This run uses the IHP SG13G2 PDK with a modified .lib file. The gates' delay, capacitance and power values were changed, so the results differ from those of the original IHP SG13G2. The other PDK files (.lef, .gds, wire RC) are unchanged.

### config.mk
export PLATFORM = ihp-sg13g2
export DESIGN_NAME = out_layer_argmax
export DESIGN_NICKNAME = d
export VERILOG_FILES = /design/src/rtl/nn_pkg.sv /design/src/rtl/act_max_cmp.sv /design/src/rtl/out_layer_argmax.sv
export SDC_FILE = /design/constraint.sdc
export NUM_CORES = 1
export LEC_CHECK = 0
export BUFFER_PORTS_ARGS = -buffer_cell sg13g2_buf_2
export CORE_MARGIN = 25
export CORE_UTILIZATION = 39
export CTS_BUF_LIST = sg13g2_buf_4
export DETAILED_ROUTE_END_ITERATION = 8
export GPL_TIMING_DRIVEN = 0
export HOLD_SLACK_MARGIN = 0.08
export LIB_FILES = /design/modified/sg13g2_stdcell_typ_1p20V_25C.lib
export PLACE_DENSITY_LB_ADDON = 0.08
export REMOVE_ABC_BUFFERS = 1
export SKIP_LAST_GASP = 1
export SLEW_MARGIN = 15
export SYNTH_ARGS = -nofsm -noshare
export SYNTH_HDL_FRONTEND = slang
export SYNTH_SLANG_ARGS = --single-unit
### constraint.sdc
create_clock -name clk -period 2.2 [get_ports clk]
set_input_delay 0.33 -clock clk [delete_from_list [all_inputs] [get_ports clk]]
set_output_delay 0.33 -clock clk [all_outputs]
set_load 0.03 [all_outputs]
### src/rtl/nn_pkg.sv
// Shared definitions for the ECG classifier output stages: activation width,
// saturation mapping and the argmax controller state encoding.
package nn_pkg;
  localparam int ACT_W = 8;
  localparam logic [ACT_W-1:0] ACT_MAX = 8'd255;
  localparam int DATA_W = 24;

  typedef enum logic [1:0] {
    IDLE,
    WAIT,
    SCAN
  } state_t;

  // Node outputs are unsigned and already clamped at zero, so any bit above
  // the activation byte means the value is out of range and saturates.
  function automatic logic [ACT_W-1:0] sat_act(input logic [DATA_W-1:0] x);
    return (x[DATA_W-1:ACT_W] != '0) ? ACT_MAX : x[ACT_W-1:0];
  endfunction
endpackage

### src/rtl/act_max_cmp.sv
// Running-maximum step: a candidate replaces the current best only when it is
// strictly greater, so on ties the earlier (lower) index is kept.
module act_max_cmp
  import nn_pkg::*;
#(
  parameter int IDX_W = 3
) (
  input  logic [ACT_W-1:0] cand,
  input  logic [IDX_W-1:0] cand_idx,
  input  logic [ACT_W-1:0] best_in,
  input  logic [IDX_W-1:0] best_idx_in,
  output logic [ACT_W-1:0] best_out,
  output logic [IDX_W-1:0] best_idx_out
);
  always_comb begin
    best_out     = best_in;
    best_idx_out = best_idx_in;
    if (cand > best_in) begin
      best_out     = cand;
      best_idx_out = cand_idx;
    end
  end
endmodule

### src/rtl/out_layer_argmax.sv
// Final decision stage: waits for the node pipeline to settle, snapshots all
// output-layer nodes, then scans them one per cycle to find the winning class.
module out_layer_argmax #(
  parameter int NUM_NODES = 6,
  parameter int DATA_W    = 24,
  parameter int SETTLE    = 3,
  parameter int IDX_W     = $clog2(NUM_NODES)
) (
  input  logic                        clk,
  input  logic                        reset,
  input  logic                        start,
  input  logic [NUM_NODES*DATA_W-1:0] nodes_in,
  output logic                        busy,
  output logic                        valid,
  output logic [IDX_W-1:0]            class_idx,
  output logic [7:0]                  class_score
);
  import nn_pkg::*;

  localparam int CNT_W = (SETTLE > 1) ? $clog2(SETTLE) : 1;

  state_t            state_q, state_d;
  logic [CNT_W-1:0]  cnt_q, cnt_d;
  logic [IDX_W-1:0]  i_q, i_d;
  logic [ACT_W-1:0]  best_q, best_d;
  logic [IDX_W-1:0]  best_idx_q, best_idx_d;
  logic [DATA_W-1:0] snap_q [NUM_NODES];
  logic [DATA_W-1:0] snap_d [NUM_NODES];
  logic              busy_q, busy_d;
  logic              valid_q, valid_d;
  logic [IDX_W-1:0]  class_idx_q, class_idx_d;
  logic [ACT_W-1:0]  class_score_q, class_score_d;

  logic [ACT_W-1:0]  cand;
  logic [ACT_W-1:0]  cmp_best;
  logic [IDX_W-1:0]  cmp_idx;

  assign cand = sat_act(snap_q[i_q]);

  act_max_cmp #(.IDX_W(IDX_W)) u_cmp (
    .cand        (cand),
    .cand_idx    (i_q),
    .best_in     (best_q),
    .best_idx_in (best_idx_q),
    .best_out    (cmp_best),
    .best_idx_out(cmp_idx)
  );

  always_comb begin
    state_d       = state_q;
    cnt_d         = cnt_q;
    i_d           = i_q;
    best_d        = best_q;
    best_idx_d    = best_idx_q;
    snap_d        = snap_q;
    busy_d        = busy_q;
    valid_d       = 1'b0;
    class_idx_d   = class_idx_q;
    class_score_d = class_score_q;

    case (state_q)
      IDLE: begin
        if (start) begin
          state_d = WAIT;
          cnt_d   = CNT_W'(SETTLE - 1);
          busy_d  = 1'b1;
        end
      end
      WAIT: begin
        if (cnt_q == '0) begin
          for (int k = 0; k < NUM_NODES; k++) begin
            snap_d[k] = nodes_in[k*DATA_W +: DATA_W];
          end
          best_d     = '0;
          best_idx_d = '0;
          i_d        = '0;
          state_d    = SCAN;
        end else begin
          cnt_d = cnt_q - 1'b1;
        end
      end
      SCAN: begin
        best_d     = cmp_best;
        best_idx_d = cmp_idx;
        // The last node's comparison feeds the result registers directly,
        // saving a cycle compared with publishing from best_q.
        if (i_q == IDX_W'(NUM_NODES - 1)) begin
          class_idx_d   = cmp_idx;
          class_score_d = cmp_best;
          valid_d       = 1'b1;
          busy_d        = 1'b0;
          state_d       = IDLE;
        end else begin
          i_d = i_q + 1'b1;
        end
      end
      default: state_d = IDLE;
    endcase
  end

  always_ff @(posedge clk) begin
    if (reset) begin
      state_q       <= IDLE;
      cnt_q         <= '0;
      i_q           <= '0;
      best_q        <= '0;
      best_idx_q    <= '0;
      busy_q        <= 1'b0;
      valid_q       <= 1'b0;
      class_idx_q   <= '0;
      class_score_q <= '0;
      for (int k = 0; k < NUM_NODES; k++) begin
        snap_q[k] <= '0;
      end
    end else begin
      state_q       <= state_d;
      cnt_q         <= cnt_d;
      i_q           <= i_d;
      best_q        <= best_d;
      best_idx_q    <= best_idx_d;
      busy_q        <= busy_d;
      valid_q       <= valid_d;
      class_idx_q   <= class_idx_d;
      class_score_q <= class_score_d;
      snap_q        <= snap_d;
    end
  end

  assign busy        = busy_q;
  assign valid       = valid_q;
  assign class_idx   = class_idx_q;
  assign class_score = class_score_q;
endmodule

### ihp-sg13g2_excerpts/config.mk
# From ihp-sg13g2/config.mk (excerpt)
# The design's config.mk overrides what is set with ?=.
export DONT_USE_CELLS += \
sg13g2_lgcp_1 \
sg13g2_sighold \
sg13g2_slgcp_1 \
sg13g2_dfrbp_2
export IO_PLACER_V ?= Metal2
export IO_PLACER_H ?= Metal3
export CORE_MARGIN ?= 17.5
export PLACE_DENSITY ?= 0.65
export MIN_ROUTING_LAYER    ?= Metal2
export MAX_ROUTING_LAYER    ?= Metal5
### ihp-sg13g2_excerpts/tech.lef
# From ihp-sg13g2/lef/sg13g2_tech.lef (excerpt)
LAYER Metal2
  TYPE ROUTING ;
  DIRECTION VERTICAL ;
  PITCH 0.48 ;
  WIDTH 0.20 ;
END Metal2
LAYER Metal3
  TYPE ROUTING ;
  DIRECTION HORIZONTAL ;
  PITCH 0.42 ;
  WIDTH 0.20 ;
END Metal3
LAYER Metal4
  TYPE ROUTING ;
  DIRECTION VERTICAL ;
  PITCH 0.48 ;
  WIDTH 0.20 ;
END Metal4
LAYER Metal5
  TYPE ROUTING ;
  DIRECTION HORIZONTAL ;
  PITCH 0.42 ;
  WIDTH 0.20 ;
END Metal5
# From ihp-sg13g2/lef/sg13g2_stdcell.lef (excerpt)
SITE CoreSite
  CLASS CORE ;
  SIZE 0.48 BY 3.78 ;
END CoreSite
### ihp-sg13g2_excerpts/setRC.tcl
# From ihp-sg13g2/setRC.tcl (excerpt)
# kohm/um and pF/um, for estimates until the routed wires are extracted.
set_layer_rc -layer Metal2 -resistance 2.53519E-03 -capacitance 1.69121E-04
set_layer_rc -layer Metal3 -resistance 1.54329E-03 -capacitance 1.82832E-04
set_layer_rc -layer Metal4 -resistance 6.31424E-04 -capacitance 1.66454E-04
set_layer_rc -layer Metal5 -resistance 6.84051E-04 -capacitance 8.57431E-05
set_wire_rc -signal -resistance 2.07259E-03 -capacitance 1.73072E-04
set_wire_rc -clock -resistance 2.48603E-03 -capacitance 1.44812E-04
### ihp-sg13g2_excerpts/modified/cells.lib
/* modified .lib: these are not the original PDK's values */
/* An excerpt, not the whole library; the values are the modified ones that the flow read. It holds,
   for a selection of cell families, the type with the most instances after synthesis of run 1. Some
   cells of the worst setup path after synthesis of run 1 are included. Delay tables are given for
   some arcs of that path, cut to the rows and columns near its slews and loads. Where several
   tables fit an arc's edges, the slowest sets its delay; tables that set no delay on this path are
   left out. Further tables are examples, with their first few index points only. Other cells,
   attributes and tables are omitted. */
/* /design/modified/sg13g2_stdcell_typ_1p20V_25C.lib (modified) */
library (sg13g2_stdcell_typ_1p20V_25C) {
  delay_model : table_lookup;
  capacitive_load_unit (1,pf);
  leakage_power_unit : "1pW";
  time_unit : "1ns";
  voltage_unit : "1V";
  nom_voltage : 1.2;
  power_lut_template (POWER_7x7ds1) {
    variable_1 : input_transition_time;
    variable_2 : total_output_net_capacitance;
  }
  lu_table_template (TIMING_DELAY_7x7ds1) {
    variable_1 : input_net_transition;
    variable_2 : total_output_net_capacitance;
  }
  power_lut_template (passive_POWER_7x1ds1) {
    variable_1 : input_transition_time;
  }
  cell (sg13g2_a21o_1) {
    area : 12.7008;
    pin (X) {
      direction : "output";
      function : "((A1*A2)+B1)";
      timing () {
        related_pin : "B1";
        timing_sense : positive_unate;
        timing_type : combinational;
        when : "(A1 * !A2)";
        cell_fall (TIMING_DELAY_7x7ds1) {
          index_1 ("0.0186, 0.0966");
          index_2 ("0.001, 0.0234, 0.039");
          values ( \
            "0.0883374, 0.151658, 0.186887", \
            "0.120099, 0.183784, 0.219325" \
          );
        }
      }
    }
    pin (A1) {
      direction : "input";
      capacitance : 0.00298934;
    }
    pin (A2) {
      direction : "input";
      capacitance : 0.00308807;
    }
    pin (B1) {
      direction : "input";
      capacitance : 0.00289479;
    }
  }
  cell (sg13g2_a21oi_1) {
    area : 9.072;
    cell_leakage_power : 87.0025;
    pin (Y) {
      direction : "output";
      function : "!((A1*A2)+B1)";
      internal_power () {
        related_pin : "B1";
        rise_power (POWER_7x7ds1) {
          index_1 ("0.0186, 0.0966, 0.174");
          index_2 ("0.001, 0.0234");
          values ( \
            "0.0020284, 0.00243311", \
            "0.00197463, 0.00220801", \
            "0.00211392, 0.00213877" \
          );
        }
      }
    }
    pin (A1) {
      direction : "input";
      capacitance : 0.00331531;
    }
    pin (A2) {
      direction : "input";
      capacitance : 0.00335444;
    }
    pin (B1) {
      direction : "input";
      capacitance : 0.00316612;
    }
  }
  cell (sg13g2_and2_1) {
    area : 9.072;
    cell_leakage_power : 100.455;
    pin (X) {
      direction : "output";
      function : "(A*B)";
      timing () {
        related_pin : "A";
        timing_sense : positive_unate;
        timing_type : combinational;
        cell_rise (TIMING_DELAY_7x7ds1) {
          index_1 ("0.0186, 0.0966");
          index_2 ("0.001, 0.0234");
          values ( \
            "0.0391155, 0.0796984", \
            "0.0581074, 0.0992645" \
          );
        }
      }
    }
    pin (A) {
      direction : "input";
      capacitance : 0.00315277;
    }
    pin (B) {
      direction : "input";
      capacitance : 0.00314479;
    }
  }
  cell (sg13g2_buf_1) {
    area : 7.2576;
    cell_leakage_power : 45.23;
    pin (X) {
      direction : "output";
      function : "A";
    }
    pin (A) {
      direction : "input";
      capacitance : 0.00330455;
    }
  }
  cell (sg13g2_buf_2) {
    area : 9.072;
    pin (X) {
      direction : "output";
      function : "A";
      timing () {
        related_pin : "A";
        timing_sense : positive_unate;
        timing_type : combinational;
        cell_rise (TIMING_DELAY_7x7ds1) {
          index_1 ("0.0966, 0.174, 0.3294");
          index_2 ("0.001, 0.0468");
          values ( \
            "0.0607805, 0.10707", \
            "0.0765265, 0.123779", \
            "0.0993148, 0.149316" \
          );
        }
      }
    }
    pin (A) {
      direction : "input";
      capacitance : 0.00382412;
    }
  }
  cell (sg13g2_dfrbpq_1) {
    area : 48.9888;
    cell_leakage_power : 204.206;
    pin (Q) {
      direction : "output";
      function : "IQ";
      timing () {
        related_pin : "CLK";
        timing_sense : non_unate;
        timing_type : rising_edge;
        cell_rise (TIMING_DELAY_7x7ds1) {
          index_1 ("0.0186, 0.0966, 0.174");
          index_2 ("0.039, 0.0648");
          values ( \
            "0.230439, 0.292966", \
            "0.263727, 0.325942", \
            "0.285944, 0.34815" \
          );
        }
      }
    }
    pin (CLK) {
      direction : "input";
      capacitance : 0.00332362;
      internal_power () {
        rise_power (passive_POWER_7x1ds1) {
          index_1 ("0.0186, 0.0966, 0.174");
          values ( \
            "0.0135876, 0.0131124, 0.0131449" \
          );
        }
      }
    }
    pin (D) {
      direction : "input";
      capacitance : 0.00170354;
    }
    pin (RESET_B) {
      direction : "input";
      capacitance : 0.00610399;
    }
    ff (IQ,IQN) {
      clear : "RESET_B'";
      clocked_on : "CLK";
      next_state : "D";
    }
  }
  cell (sg13g2_inv_1) {
    area : 5.4432;
    cell_leakage_power : 27.0914;
    pin (Y) {
      direction : "output";
      function : "!(A)";
      timing () {
        related_pin : "A";
        timing_sense : negative_unate;
        timing_type : combinational;
        cell_rise (TIMING_DELAY_7x7ds1) {
          index_1 ("0.0186, 0.0966, 0.174");
          index_2 ("0.001, 0.0234");
          values ( \
            "0.0170687, 0.0704644", \
            "0.0330617, 0.105725", \
            "0.0410512, 0.133655" \
          );
        }
      }
    }
    pin (A) {
      direction : "input";
      capacitance : 0.00398576;
    }
  }
  cell (sg13g2_mux2_1) {
    area : 18.144;
    cell_leakage_power : 155.194;
    pin (X) {
      direction : "output";
      function : "(!S*A0)+(S*A1)";
      timing () {
        related_pin : "A1";
        timing_sense : positive_unate;
        timing_type : combinational;
        cell_rise (TIMING_DELAY_7x7ds1) {
          index_1 ("0.0186, 0.0966");
          index_2 ("0.001, 0.0234");
          values ( \
            "0.0577022, 0.114802", \
            "0.0833664, 0.141742" \
          );
        }
      }
    }
    pin (A0) {
      direction : "input";
      capacitance : 0.00291958;
    }
    pin (A1) {
      direction : "input";
      capacitance : 0.00302884;
    }
    pin (S) {
      direction : "input";
      capacitance : 0.00530283;
    }
  }
  cell (sg13g2_nand2_1) {
    area : 7.2576;
    cell_leakage_power : 55.247;
    pin (Y) {
      direction : "output";
      function : "!(A*B)";
      timing () {
        related_pin : "A";
        timing_sense : negative_unate;
        timing_type : combinational;
        cell_rise (TIMING_DELAY_7x7ds1) {
          index_1 ("0.0186, 0.0966, 0.174");
          index_2 ("0.001, 0.0234, 0.039");
          values ( \
            "0.0197647, 0.0755685, 0.113184", \
            "0.0380239, 0.112676, 0.151633", \
            "0.047136, 0.142078, 0.185688" \
          );
        }
      }
      internal_power () {
        related_pin : "B";
        rise_power (POWER_7x7ds1) {
          index_1 ("0.0186, 0.0966, 0.174");
          index_2 ("0.001, 0.0234");
          values ( \
            "0.00140025, 0.00150616", \
            "0.00129074, 0.00140844", \
            "0.00137425, 0.00136417" \
          );
        }
      }
    }
    pin (A) {
      direction : "input";
      capacitance : 0.00357855;
    }
    pin (B) {
      direction : "input";
      capacitance : 0.00369287;
    }
  }
  cell (sg13g2_nor2_1) {
    area : 7.2576;
    cell_leakage_power : 37.3156;
    pin (Y) {
      direction : "output";
      function : "!(A+B)";
    }
    pin (A) {
      direction : "input";
      capacitance : 0.0035576;
    }
    pin (B) {
      direction : "input";
      capacitance : 0.0034153;
    }
  }
  cell (sg13g2_nor3_1) {
    area : 9.072;
    pin (Y) {
      direction : "output";
      function : "!(A+B+C)";
      timing () {
        related_pin : "B";
        timing_sense : negative_unate;
        timing_type : combinational;
        cell_fall (TIMING_DELAY_7x7ds1) {
          index_1 ("0.174, 0.3294");
          index_2 ("0.001, 0.0234, 0.039");
          values ( \
            "0.0778107, 0.172988, 0.218702", \
            "0.100798, 0.230926, 0.289273" \
          );
        }
      }
    }
    pin (A) {
      direction : "input";
      capacitance : 0.00352285;
    }
    pin (B) {
      direction : "input";
      capacitance : 0.00353604;
    }
    pin (C) {
      direction : "input";
      capacitance : 0.00339155;
    }
  }
  cell (sg13g2_o21ai_1) {
    area : 9.072;
    cell_leakage_power : 50.656;
    pin (Y) {
      direction : "output";
      function : "!((A1+A2)*B1)";
      timing () {
        related_pin : "A2";
        timing_sense : negative_unate;
        timing_type : combinational;
        cell_fall (TIMING_DELAY_7x7ds1) {
          index_1 ("0.174, 0.3294, 0.6408");
          index_2 ("0.001, 0.0234");
          values ( \
            "0.0790349, 0.207535", \
            "0.0948169, 0.256419", \
            "0.1112, 0.330153" \
          );
        }
      }
    }
    pin (A1) {
      direction : "input";
      capacitance : 0.00472017;
    }
    pin (A2) {
      direction : "input";
      capacitance : 0.00467684;
    }
    pin (B1) {
      direction : "input";
      capacitance : 0.00449348;
    }
  }
  cell (sg13g2_or3_1) {
    area : 12.7008;
    cell_leakage_power : 92.6615;
    pin (X) {
      direction : "output";
      function : "(A+B+C)";
      timing () {
        related_pin : "B";
        timing_sense : positive_unate;
        timing_type : combinational;
        cell_rise (TIMING_DELAY_7x7ds1) {
          index_1 ("0.0186, 0.0966");
          index_2 ("0.001, 0.0234");
          values ( \
            "0.0384029, 0.0797649", \
            "0.0625239, 0.104272" \
          );
        }
      }
    }
    pin (A) {
      direction : "input";
      capacitance : 0.00293148;
    }
    pin (B) {
      direction : "input";
      capacitance : 0.00285622;
    }
    pin (C) {
      direction : "input";
      capacitance : 0.00271548;
    }
  }
  cell (sg13g2_tiehi) {
    area : 7.2576;
    cell_leakage_power : 23.2264;
    pin (L_HI) {
      direction : "output";
      function : "1";
    }
  }
  cell (sg13g2_xnor2_1) {
    area : 14.5152;
    cell_leakage_power : 81.8021;
    pin (Y) {
      direction : "output";
      function : "!(A^B)";
      timing () {
        related_pin : "A";
        timing_sense : non_unate;
        timing_type : combinational;
        cell_rise (TIMING_DELAY_7x7ds1) {
          index_1 ("0.0186, 0.0966, 0.174");
          index_2 ("0.001, 0.0234");
          values ( \
            "0.0495005, 0.169638", \
            "0.0745634, 0.198911", \
            "0.090133, 0.224194" \
          );
        }
      }
    }
    pin (A) {
      direction : "input";
      capacitance : 0.00742076;
    }
    pin (B) {
      direction : "input";
      capacitance : 0.00671657;
    }
  }
}
(results with the modified .lib)
Word level (Yosys, flattened, before mapping)
Index checks and enable logic that the tools add are counted.

storage, ports and cells
  input bits = 147
  flip-flop bits (word level) = 175
  word-level logic and storage cells = 66

operators by class
  reduce and logical (&&, ||, !) cells = 14
  equality and inequality tests = 8
  mux-type cells = 23
  bitwise gates (word level) = 2
  $add $sub $neg = 2
  $lt $le $gt $ge = 2

operators with widths
  operator                                                  count
  binary-select mux 24 bit (select 3 bit)                   1
  2-to-1 mux 24 bit                                         2
  2-to-1 mux 8 bit                                          3
  one-hot mux 8 bit (2 select lines)                        1
  nonzero test 16 bit                                       1
  one-hot mux 3 bit (2 select lines)                        2
  AND reduction 3 bit                                       4
  2-to-1 mux 2 bit                                          5
  != test 2 bit, second input constant                      5
  2-to-1 mux 3 bit                                          3
  > comparator 8 bit                                        1
  one-hot mux 2 bit (3 select lines)                        1
  AND reduction 2 bit                                       3
  nonzero test 2 bit                                        3
  greater-or-equal comparator 4 bit, second input constant  1
  logical NOT 2 bit                                         2
  NOT 3 -> 4 bit                                            1
  one-hot mux 2 bit (2 select lines)                        1
  adder 3 x 1 -> 3 bit, second input constant               1
  == test 3 bit, second input constant                      1
  2-to-1 mux 1 bit                                          3
  == test 2 x 1 -> 1 bit, second input constant             1
  == test 2 bit, second input constant                      1
  one-hot mux 1 bit (2 select lines)                        1
  other kinds (3)                                           3

Longest topological paths before layout
Gate-level depths: netlist of run 1.

  depth in word-level cells = 9
  mapped depth = 15
  gate-level depth less buffers = 10

Cells and area by module
A second synthesis of run 1 with hierarchy kept.

unflattened totals
  cell total of the unflattened synthesis = 920
  area total of the unflattened synthesis = 15676.3 µm²

modules (own cells, without submodules)
  module            area an instance (µm²)  seq. area each (µm²)  cells an instance  times used
  out_layer_argmax  15103.0                 8573.0                872                1
  act_max_cmp       573.3                   0.0                   48                 1

Worst setup path after synthesis of run 1
Ideal clock, no wire load.

  path kind = flip-flop to flip-flop
  start = register i_q[1]
  end = register class_score_q[2], in the netlist class_score[2]
  slack = 519 ps
  library setup time = 108 ps
  data arrival time = 1573 ps
  clock period less this slack = 1681 ps
  buffers on the path = 3
  stages on the path, launching flop included = 14
  data required time = 2092 ps
  cells stage by stage = dfrbpq_1 > buf_16 > mux4_1 > a22oi_1 > nor3_1 > a21o_1 > a221oi_1 > o21ai_1 > a221oi_1 > buf_2 > buf_8 > or3_1 > mux2_1 > a21oi_2

on the way
  word-level cells in the longest chain between the ends = 8
  elaborated cells on any way between the ends = 10
  those cells by class = order compare: 1; eq/ne: 1; mux: 5; bitwise: 1; reduce/logical: 2

ends and longest elaborated chain
  item                                                   line                     source
  from (decl)                                            out_layer_argmax.sv:24   logic [IDX_W-1:0] i_q, i_d;
  from (signal assigned)                                 out_layer_argmax.sv:118  i_q <= i_d;
  NOT 3 -> 4 bit (implied by the code)                   out_layer_argmax.sv:38   assign cand = sat_act(snap_q[i_q]);
  binary-select mux 24 bit (select 3 bit)                out_layer_argmax.sv:38
  2-to-1 mux 24 bit (implied by the code) (2 in series)  out_layer_argmax.sv:38
  nonzero test 16 bit                                    nn_pkg.sv:17             return (x[DATA_W-1:ACT_W] != '0) ? ACT_MAX : x[ACT_W-1:0];
  2-to-1 mux 8 bit                                       nn_pkg.sv:17
  > comparator 8 bit                                     act_max_cmp.sv:18        if (cand > best_in) begin
  2-to-1 mux 8 bit                                       act_max_cmp.sv:18
  to (signal assigned)                                   out_layer_argmax.sv:124  class_score_q <= class_score_d;
  to (decl)                                              out_layer_argmax.sv:32   logic [ACT_W-1:0] class_score_q, class_score_d;

Parallel ways exist; a longest one is shown, timed or not. The select of a mux whose other input is x is not followed.
A chain may end at the register's enable or synchronous reset.

Worst setup path in the final report of run 1
  start = register i_q[0]
  end = register best_idx_q[2]

on the way
  word-level cells in the longest chain between the ends = 9

ends and longest elaborated chain
  item                                                     line                     source
  NOT 3 -> 4 bit (implied by the code) *                   out_layer_argmax.sv:38
  binary-select mux 24 bit (select 3 bit) *                out_layer_argmax.sv:38
  2-to-1 mux 24 bit (implied by the code) * (2 in series)  out_layer_argmax.sv:38
  nonzero test 16 bit                                      nn_pkg.sv:17
  2-to-1 mux 8 bit *                                       nn_pkg.sv:17
  > comparator 8 bit *                                     act_max_cmp.sv:18
  2-to-1 mux 3 bit *                                       act_max_cmp.sv:18
  one-hot mux 3 bit (2 select lines) *                     out_layer_argmax.sv:61   case (state_q)
  to (signal assigned)                                     out_layer_argmax.sv:120  best_idx_q <= best_idx_d;
  to (decl)                                                out_layer_argmax.sv:26   logic [IDX_W-1:0] best_idx_q, best_idx_d;

Every way passes the cells marked *; elsewhere a longest branch is shown, timed or not. The select of a mux whose other input is x is not followed.

Cells and area after synthesis of run 1, for the excerpt's cell types
instances and area
  library cell      count  area of all instances (µm²)
  nand2_1           315    2286.1
  dfrbpq_1          175    8573.0
  a21oi_1           162    1469.7
  buf_1             67     486.3
  mux2_1            33     598.8
  nor2_1            33     239.5
  nor3_1            22     199.6
  inv_1             19     103.4
  and2_1            15     136.1
  o21ai_1           14     127.0
  a21o_1            7      88.9
  or3_1             6      76.2
  xnor2_1           2      29.0
  buf_2             2      18.1
  tiehi             1      7.3
  other types (22)  106    1429.1
  all cells         979    15868.1

Cell delays on the worst setup path before layout of run 1
Ideal clock, no wire load.

launch
  path kind = flip-flop to flip-flop
  launch clock arrival = 0.0000 ns

arcs
  library cell  timing arc  transitions   input slew (ns)  fanout  load capacitance (pF)  cell delay (ns)  output arrival (ns)
  dfrbpq_1      CLK -> Q    rise -> rise  0.0000           4       0.0420                 0.2299           0.2299
  buf_16        A -> X      rise -> rise  0.1547           10      0.0564                 0.0802           0.3100
  mux4_1        S0 -> X     rise -> fall  0.0221           1       0.0034                 0.1600           0.4700
  a22oi_1       A2 -> Y     fall -> rise  0.0309           4       0.0201                 0.1747           0.6447
  nor3_1        B -> Y      rise -> fall  0.2010           1       0.0028                 0.0900           0.7348
  a21o_1        B1 -> X     fall -> fall  0.0594           1       0.0031                 0.1108           0.8456
  a221oi_1      C1 -> Y     fall -> rise  0.0277           3       0.0120                 0.1436           0.9892
  o21ai_1       A2 -> Y     rise -> fall  0.2136           2       0.0068                 0.1185           1.1077
  a221oi_1      A2 -> Y     fall -> rise  0.0768           1       0.0039                 0.1637           1.2714
  buf_2         A -> X      rise -> rise  0.1165           5       0.0241                 0.0883           1.3597
  buf_8         A -> X      rise -> rise  0.0407           10      0.0331                 0.0515           1.4112
  or3_1         B -> X      rise -> rise  0.0200           1       0.0031                 0.0427           1.4539
  mux2_1        A1 -> X     rise -> rise  0.0170           1       0.0068                 0.0719           1.5258
  a21oi_2       A2 -> Y     rise -> fall  0.0357           1       0.0017                 0.0474           1.5732

end of the path
  data arrival time = 1.5732 ns
  data required time = 2.0920 ns
  slack = 0.5188 ns

(results with the modified .lib)
==> results of run 1 <==
## state kept, by name, indices dropped and copies added, names as in the netlist
name / cells
best_idx_q: 3
best_q: 8
busy: 1
class_idx: 3
class_score: 8
cnt_q: 2
i_q: 3
snap_q: 144
state_q: 2
valid: 1
## per-stage QoR
step | total power, mW | setup TNS [ns] | std cells
6_report | 8.377 | 0 | 1417
3_3_place_gp | 6.881 | -1249.58 | 1235
2_1_floorplan | 6.501 | -687.70 | 1076
3_5_place_dp | 6.809 | -8.208 | 1337
5_1_grt | 8.714 | -0.2257 | 1417
4_1_cts | 8.402 | 0 | 1411
## per-layer routing
metal   up-vias  track usage [%]  share of wire (%)
Metal5        -                0                  0
Metal4        0          0.06188                1.8
Metal3       86            12.94                 46
Metal2     3233            18.13                 52
Metal1     4126                -                  -
## cells in the final DEF (no fill, tap or decap), drive strengths merged, types with 10 or more instances in the layout
master | Yosys | final
a21oi | 166 | 166
a221oi | 12 | 12
a22oi | 17 | 17
and2 | 15 | 15
buf | 77 | 326
dfrbpq | 175 | 175
inv | 20 | 35
mux2 | 33 | 33
nand2 | 315 | 315
nor2 | 35 | 35
nor2b | 10 | 10
nor3 | 24 | 24
nor4 | 17 | 17
o21ai | 14 | 14
tiehi | 1 | 175
## worst max-delay path by stage
stage | to | from | slack [ns]
2_1_floorplan | best_q[7] | state_q[0] | -4.95
3_3_place_gp | best_q[7] | state_q[0] | -9.23
3_5_place_dp | best_q[1] | i_q[0] | -0.58
4_1_cts | best_idx_q[2] | i_q[0] | 0.02
5_1_grt | best_q[2] | i_q[0] | -0.04
6_report | best_idx_q[2] | i_q[0] | 0.15
## cell type report
| cell class | instances | area [um^2] | share of cell area [%] |
|---|---|---|---|
| sequential | 175 | 8573 | 43.84 |
| multi-input combinational | 706 | 6479 | 33.14 |
| timing repair buffer | 277 | 2328 | 11.91 |
| tie | 175 | 1270 | 6.495 |
| clock buffer | 49 | 711.2 | 3.637 |
| inverter | 20 | 110.7 | 0.5660 |
| clock inverter | 15 | 81.65 | 0.4176 |
## worst max-delay path, stage by stage (launching register included)
cell,delay (ns)
sg13g2_dfrbpq_1,0.20
sg13g2_buf_2,0.11
sg13g2_buf_2,0.09
sg13g2_buf_2,0.10
sg13g2_nor2b_1,0.12
sg13g2_and4_1,0.09
sg13g2_a221oi_1,0.08
sg13g2_buf_2,0.08
sg13g2_nor3_2,0.10
sg13g2_buf_2,0.10
sg13g2_o21ai_1,0.06
sg13g2_a22oi_1,0.15
sg13g2_nor4_2,0.08
sg13g2_nor2_1,0.11
sg13g2_buf_2,0.12
sg13g2_nand3_1,0.12
sg13g2_buf_4,0.11
sg13g2_mux2_1,0.10
## cell families after synthesis
logic type,count (synthesis),synth area share (%)
buffers and inverters,97,5.168
flip-flops,175,54.03
XOR/XNOR,3,0.2744
AO/OA/AOI/OAI,216,13.25
AND/OR/NAND/NOR,451,22.74
multiplexers,36,4.494
other,1,0.04574
## where the power goes
part	total (mW)	internal (mW)	switching, mW
combinational	1.04	0.362	0.676
clock	1.59	0.623	0.963
sequential	5.75	5.66	0.0895
total	8.38	6.65	1.73
## what timing repair did
action / in CTS / in global routing
gates cloned: 0 / 0
endpoints found under the setup margin: 20 / 17
resized for setup: 4 / 4
pin swaps: 4 / 5
setup buffers: 10 / 6
==> out/qor.yml, run 1 <==
pwr:
  irDropWorstVdd_mv: 6.871
  static-leakage-power_nw: 539.7
  power_per_unit_of_standard_cell_area_nw_per_um2: 428.4
die:
  area_enclosed_by_the_die_boundary_um2: 63360
  die_x_um: 251.7
  placementRows: 52
  core_region_area_um2: 39530
  tap_cells: 0
  start_util_pct: 40.14
  num_io_pins: 160
  die-height_um: 251.7
route:
  routed-via-count: 7445
  routed_via_density: 5.254
  metal3RoutedLength_um: 16680
  dr.first_iter.drc_count: 333
  postRouteWirelength_um: 36070
  post_drt_wl_per_cell_um: 25.46
  detail_route.drc_violations: 0
  route.layer.metal2.wl_um: 18760
  antenna_left: 0
  drtPass1Iterations: 4
  metal4_length_um: 636
yosys:
  syn-mean-instance-area_um2: 16.21
  synth_area_um2: 15870
  syn_inst: 979
  yosysMostFrequentCell: "sg13g2_nand2_1"
  synth.cells.most_frequent: "sg13g2_nand2_1, sg13g2_dfrbpq_1, sg13g2_a21oi_1"
  sequential_fraction_of_the_synthesis_area_pct: 54.03
  synth.yosys.warnings: 1
  most_used_dff_post_synth: "sg13g2_dfrbpq_1"
  synthTopCellsByArea: "sg13g2_dfrbpq_1, sg13g2_nand2_1, sg13g2_a21oi_1"
  yosys.cell_types.count: 37
  synth_largest_area_cell: "sg13g2_dfrbpq_1"
  yosys_register_bits: 175
  yosys.area.top_type_share_pct: 54.03
finish:
  finalNetCount: 1551
  antenna-diode-count: 0
  synthToLayoutAreaGrowth_pct: 23.22
  final_core_utilization_pct: 49.46
  filler_cell_count: 2451
  fraction_of_layout_cells_with_a_size_suffix_above_1_pct: 16.44
  final_design_area_no_fill_um2: 19550
setup_path:
  critical_path_required_ns: 2.36
  cp-start-kind: "flop"
  worst-r2r-cell-count: 17
  cp_data_arrival_time_ns: 2.21
  worstReg2RegEnd: "best_idx_q[2]"
  worstPathMaxFanout: 8
  worst-setup-path-type: "reg -> reg"
  rrSetupSlack_ns: 0.15
  r2r_start: "i_q[0]"
  worst_setup_path_end_kind: "flop"
global_routing:
  grt_start_max_net_pins: 17
  first_global_vias: 8190
  globalRouteTotalUtil_pct: 7.655
  number_of_antenna_violations_at_the_first_check_in_global_routing: 0
  grt_pass1_wl_um: 55460
  global_route.overflow_total: 0
placement:
  replace_congestion: 0.5039
  placed_area_um2: 18600
  place.detailed.hpwl_um: 28280
  port-buffer-count: 159
  placement.setup.worst_slack_ns: -0.5777
timing:
  layout_setup_ws_ns: 0.1533
  timing.final.crit_share_pct: 93.03
  finalSetupViolations: 0
  number_of_max_fanout_violations_in_the_final_report: 1
  timing.final.crit_period_ns: 2.047
  finalHoldViolations: 0
  clock.fmax_mhz: 488.6
  slew_violations: 0
  clock_skew_ns: 0.01101
  slew_headroom_pct: 80.82
  rsz0062_at_grt: "true"
  hold-worst-slack_ns: 0.1990
  worst_slew_pin_slew_ns: 0.4809
status:
  failed_checks: "fanout limit"
  run_status: "finished, violations left"
cts:
  cts-root-to-sink-buffers: 3
  cts-buffers-inserted: 49
  clk_transition_reported_paths_ns: 0.03
  tritoncts: "done"
  clock_root_buffer_master: "sg13g2_buf_4"
  clock_latency_ns: 0.27
  cts_hold_buf: 0
  cts-htree-levels: 5
  numClockSinks: 175
min_path:
  worstHoldPathType: "in -> reg"
  min_from: "nodes_in[48]"
  min_delay_worst_endpoint: "snap_q[72]"
  hold_depth: 3
run:
  max_cap_violations: 0
(Power assumes the default switching activity.)
==> run 2, diff against run 1 <==
--- a/config.mk
+++ b/config.mk
@@ -8,7 +8,7 @@
 export BUFFER_PORTS_ARGS = -buffer_cell sg13g2_buf_2
 export CORE_MARGIN = 25
 export CORE_UTILIZATION = 39
-export CTS_BUF_LIST = sg13g2_buf_4
+export CTS_BUF_LIST = sg13g2_buf_4 sg13g2_buf_8 sg13g2_buf_16
 export DETAILED_ROUTE_END_ITERATION = 8
 export GPL_TIMING_DRIVEN = 0
 export HOLD_SLACK_MARGIN = 0.08
(results with the modified .lib)
==> out/qor.yml, run 2 (synthesis results as in run 1) <==
status:
  run_status: "finished, violations left"
  failed_checks: "fanout limit"
placement:
  numPlacedInstances: 1337
  port-buffer-count: 159
  replace_congestion: 0.5039
  place.detailed.hpwl_um: 28280
finish:
  fraction_of_layout_cells_with_a_size_suffix_above_1_pct: 16.53
  final_cell_mix: "sg13g2_nand2_1, sg13g2_tiehi, sg13g2_dfrbpq_1"
  antenna-diode-count: 0
  filler_free_cell_count_of_the_finished_design: 1416
  synthToLayoutAreaGrowth_pct: 28.26
  finalNetCount: 1550
  regMostFlops: "snap_q"
  commonest_non_fill_non_tap_cell_in_the_layout: "sg13g2_nand2_1"
  number_of_flip_flops_in_the_largest_register: 144
setup_path:
  worstReg2RegEnd: "class_score[2]"
  rrSetupSlack_ns: 0.17
  crit_path_end: "class_score[2]"
  critical_path_required_ns: 2.35
  worst-setup-path-type: "reg -> reg"
  worstPathMaxFanout: 8
  worst-r2r-cell-count: 14
  r2r_start: "i_q[1]"
  cp_data_arrival_time_ns: 2.18
  cp-start-kind: "flop"
  worst_setup_path_end_kind: "flop"
  worst_setup_path_startpoint: "i_q[1]"
cts:
  cts-root-to-sink-buffers: 3
  clk_transition_reported_paths_ns: 0.02
  clock_root_buffer_master: "sg13g2_buf_8"
  cts-htree-levels: 5
  cts_hold_buf: 0
  numClockSinks: 175
  clock_latency_ns: 0.28
  cts-buffers-inserted: 49
  tritoncts: "done"
pwr:
  irDropWorstVdd_mv: 7.060
  static-leakage-power_nw: 532.7
  totalPowerFinal_mw: 9.737
  power.clock.fraction_pct: 30.1
  power_frac_seq_pct: 59.3
  power.share.combinational_pct: 10.7
  switching_power_mw: 2.090
  internal-power_mw: 7.647
  power_per_unit_of_standard_cell_area_nw_per_um2: 478.4
  switching_share_pct: 21.46
timing:
  slew_violations: 0
  timing.final.crit_share_pct: 92.27
  timing.final.crit_period_ns: 2.030
  worst_slew_pin_slew_ns: 0.4888
  clock.fmax_mhz: 492.6
  slew_headroom_pct: 80.50
  number_of_max_fanout_violations_in_the_final_report: 1
  clock_skew_ns: 0.01920
  finalHoldViolations: 0
  finalSetupViolations: 0
route:
  antenna_left: 0
  post_drt_wl_per_cell_um: 25.51
  drtPass1Iterations: 4
  detail_route.drc_violations: 0
  routed_via_density: 5.233
  dr.first_iter.drc_count: 339
  postRouteWirelength_um: 36130
  routed-via-count: 7410
die:
  num_io_pins: 160
  placementRows: 52
  die-height_um: 251.7
  core_region_area_um2: 39530
  start_util_pct: 40.14
  tap_cells: 0
  die_x_um: 251.7
  area_enclosed_by_the_die_boundary_um2: 63360
min_path:
  hold_depth: 3
  worstHoldPathType: "in -> reg"
global_routing:
  number_of_antenna_violations_at_the_first_check_in_global_routing: 0
  globalRouteTotalUtil_pct: 7.653
  grt_start_max_net_pins: 17
  grt_pass1_wl_um: 55550
  global_route.overflow_total: 0
  first_global_vias: 8213
run:
  max_cap_violations: 0
[run 2: cell count changes in the layout (fill, tap and decap cells not counted), sizes merged]
cell	before	now
buf	326	325
[run 2: power groups by stage]
stage          registers [mW]  clock network, mW  logic [mW]
2_1_floorplan            5.79                  0       0.714
3_3_place_gp             5.82                  0        1.07
3_5_place_dp             5.80                  0        1.01
4_1_cts                  5.77               2.97        1.02
5_1_grt                  5.78               3.13        1.18
6_report                 5.77               2.93        1.04
[run 2: worst min-delay path by stage]
stage | slack [ns] | end | start
floorplan | 0.24 | snap_q[111] | snap_q[111]
global placement | 0.26 | snap_q[51] | snap_q[51]
detailed placement | 0.26 | snap_q[54] | snap_q[54]
CTS | 0.16 | snap_q[36] | nodes_in[108]
global route | 0.13 | snap_q[121] | nodes_in[1]
finish | 0.19 | snap_q[18] | nodes_in[138]
[run 2: worst max-delay path, stage by stage (launching register included)]
cell and delay [ns]:
sg13g2_dfrbpq_1 0.19, sg13g2_buf_1 0.17, sg13g2_nor2b_2 0.08, sg13g2_buf_1 0.13, sg13g2_a221oi_1 0.29, sg13g2_nor2_2 0.11, sg13g2_nor3_2 0.11, sg13g2_a22oi_1 0.13
sg13g2_o21ai_1 0.16, sg13g2_a221oi_1 0.13, sg13g2_buf_2 0.07, sg13g2_buf_1 0.09, sg13g2_or3_1 0.10, sg13g2_mux2_1 0.09, sg13g2_a21oi_2 0.06
[run 2: cell type report]
| class | instances | area [um^2] |
|---|---|---|
| Clock buffer | 49 | 1504 |
| Clock inverter | 15 | 81.65 |
| Fill cell | 2378 | 19180 |
| Inverter | 20 | 110.7 |
| Multi-Input combinational cell | 706 | 6483 |
| Sequential cell | 175 | 8575 |
| Tie cell | 175 | 1270 |
| Timing Repair Buffer | 276 | 2330 |
[run 2: repair_timing]
action                                  in CTS  in global routing
pin swaps                                    4                  6
hold endpoints to repair                     0                  0
endpoints found under the setup margin      20                 19
setup buffers                               10                  5
gates resized for setup                      4                  8
[run 2: through the flow]
stage                     hold WS, ns  TNS (ns)  util [%]  instance area, um^2  setup slack, ns
after global placement         0.2573  -1249.58     45.19                17860           -9.228
after floorplan                0.2426   -687.70         -                16420           -4.950
after detailed placement       0.2588    -8.208     47.06                18600          -0.5777
after global routing           0.1255  -0.01770     51.49                20350        -0.008090
after CTS                      0.1620         0     51.29                20280          0.02494
final                          0.1936         0     51.49                20350           0.1700
[run 2: layer usage]
layer | routed length, um | vias to the layer above | global-route usage, %
Metal1 | - | 4128 | -
Metal4 | 315 | 2 | 0
Metal2 | 19050 | 3226 | 18.17
Metal3 | 16760 | 54 | 12.95
Metal5 | 7 | - | 0
==> run 3, diff against run 2 <==
--- a/config.mk
+++ b/config.mk
@@ -8,13 +8,15 @@
 export BUFFER_PORTS_ARGS = -buffer_cell sg13g2_buf_2
 export CORE_MARGIN = 25
 export CORE_UTILIZATION = 39
-export CTS_BUF_LIST = sg13g2_buf_4 sg13g2_buf_8 sg13g2_buf_16
+export CTS_BUF_LIST = sg13g2_buf_16
 export DETAILED_ROUTE_END_ITERATION = 8
 export GPL_TIMING_DRIVEN = 0
 export HOLD_SLACK_MARGIN = 0.08
 export LIB_FILES = /design/modified/sg13g2_stdcell_typ_1p20V_25C.lib
+export MAX_ROUTING_LAYER = Metal4
 export PLACE_DENSITY_LB_ADDON = 0.08
 export REMOVE_ABC_BUFFERS = 1
+export SETUP_SLACK_MARGIN = 0.1
 export SKIP_LAST_GASP = 1
 export SLEW_MARGIN = 15
 export SYNTH_ARGS = -nofsm -noshare
(results with the modified .lib)
==> out/qor.yml, run 3 (synthesis results as in run 1) <==
status:
  run_status: "finished, violations left"
  failed_checks: "fanout limit"
cts:
  numClockSinks: 175
  tritoncts: "done"
  cts_hold_buf: 0
  cts-root-to-sink-buffers: 3
  clock_latency_ns: 0.20
  clock_root_buffer_master: "sg13g2_buf_16"
  clk_transition_reported_paths_ns: 0.01
  cts-buffers-inserted: 49
  cts-htree-levels: 5
timing:
  finalSetupViolations: 0
  finalHoldViolations: 0
  clock_skew_ns: 0.006827
  timing.final.crit_period_ns: 1.986
  rsz0062_at_grt: "true"
  hold-worst-slack_ns: 0.2621
  clock.fmax_mhz: 503.5
  number_of_max_fanout_violations_in_the_final_report: 1
  worst_slew_pin_slew_ns: 0.5067
  slew_headroom_pct: 79.79
  slew_violations: 0
  timing.final.crit_share_pct: 90.27
  layout_setup_ws_ns: 0.2141
global_routing:
  number_of_antenna_violations_at_the_first_check_in_global_routing: 0
  grt_pass1_wl_um: 55830
  grt_start_max_net_pins: 17
  globalRouteTotalUtil_pct: 10.60
  global_route.overflow_total: 0
  first_global_vias: 8317
placement:
  placement.setup.worst_slack_ns: -0.5777
  port-buffer-count: 159
  place.detailed.hpwl_um: 28280
  placed_area_um2: 18600
  replace_congestion: 0.6221
  numPlacedInstances: 1337
pwr:
  irDropWorstVdd_mv: 12.43
  power.share.combinational_pct: 9.7
  power.clock.fraction_pct: 36.8
  internal-power_mw: 8.443
  power_frac_seq_pct: 53.5
  power_per_unit_of_standard_cell_area_nw_per_um2: 511.6
  switching_power_mw: 2.352
  switching_share_pct: 21.79
  static-leakage-power_nw: 522.9
route:
  post_drt_wl_per_cell_um: 25.58
  metal4_length_um: 615
  antenna_left: 0
  drtPass1Iterations: 4
  postRouteWirelength_um: 36270
  route.layer.metal2.wl_um: 18870
  detail_route.drc_violations: 0
  metal3RoutedLength_um: 16790
  dr.first_iter.drc_count: 278
  routed_via_density: 5.251
  routed-via-count: 7446
setup_path:
  cp-start-kind: "flop"
  critical_path_required_ns: 2.29
  worst-setup-path-type: "reg -> reg"
  worst_setup_path_end_kind: "flop"
  worst_setup_path_startpoint: "i_q[1]"
  r2r_start: "i_q[1]"
  cp_data_arrival_time_ns: 2.08
  worstPathMaxFanout: 6
min_path:
  worstHoldPathType: "reg -> reg"
  min_from: "snap_q[25]"
die:
  tap_cells: 0
  area_enclosed_by_the_die_boundary_um2: 63360
  die_x_um: 251.7
  placementRows: 52
  die-height_um: 251.7
  num_io_pins: 160
  start_util_pct: 40.14
  core_region_area_um2: 39530
run:
  max_cap_violations: 0
finish:
  final_core_utilization_pct: 53.37
  number_of_flip_flops_in_the_largest_register: 144
  final_design_area_no_fill_um2: 21100
  synthToLayoutAreaGrowth_pct: 32.96
  filler_free_cell_count_of_the_finished_design: 1418
  antenna-diode-count: 0
  final_cell_mix: "sg13g2_nand2_1, sg13g2_tiehi, sg13g2_dfrbpq_1"
  commonest_non_fill_non_tap_cell_in_the_layout: "sg13g2_nand2_1"
  fraction_of_layout_cells_with_a_size_suffix_above_1_pct: 16.78
  finalNetCount: 1552
  regMostFlops: "snap_q"
## run 3: cell count changes in the layout (fill, tap and decap cells not counted), sizes merged
| cell | delta |
|---|---|
| buf | +2 |
## run 3: layout make-up
class	instances	area, um^2
Clock buffer	49	2223
Clock inverter	15	81.65
Fill cell	2333	18430
Inverter	20	110.7
Multi-Input combinational cell	706	6483
Sequential cell	175	8575
Tie cell	175	1270
Timing Repair Buffer	278	2357
## run 3: critical path: stages, from the launching register on
cell             delay [ns]
sg13g2_dfrbpq_1        0.19
sg13g2_buf_1           0.14
sg13g2_mux4_1          0.20
sg13g2_a22oi_1         0.24
sg13g2_nor3_1          0.12
sg13g2_a21o_1          0.12
sg13g2_a221oi_1        0.09
sg13g2_buf_2           0.09
sg13g2_o21ai_1         0.10
sg13g2_a221oi_1        0.25
sg13g2_buf_1           0.13
sg13g2_nand3b_1        0.08
sg13g2_mux2_1          0.07
sg13g2_a21oi_1         0.06
## run 3: through the flow
stage          setup TNS [ns]  power, mW
4_1_cts                     0      10.85
5_1_grt                     0      11.14
3_3_place_gp         -1249.58      6.881
2_1_floorplan         -687.70      6.501
3_5_place_dp           -8.208      6.809
6_report                    0      10.80
## run 3: final timing paths
check	end	depth (start not counted)	slack [ns]
min reg2reg	snap_q[25]	2	0.26
max reg2reg	class_score[4]	13	0.21
min	snap_q[25]	2	0.26
max	class_score[4]	13	0.21
## run 3: power groups by stage
stage	Combinational [mW]	Sequential (mW)	Clock, mW
floorplan	0.714	5.79	0
global placement	1.07	5.82	0
detailed placement	1.01	5.80	0
CTS	1.04	5.78	4.03
global route	1.18	5.79	4.17
finish	1.04	5.78	3.97
## run 3: what timing repair did
action | in CTS | in global routing
gates cloned | 0 | 0
gates resized for setup | 7 | 9
setup endpoints to repair | 20 | 17
setup buffers | 13 | 4
pin swaps | 7 | 5
## run 3: metal layers
metal   part of all wire (%)  vias up  track usage, %
Metal1                     -     4129               -
Metal2                    52     3241           18.25
Metal3                    46       76           12.90
Metal4                   1.7        0         0.05501
Metal5                     0        -               -
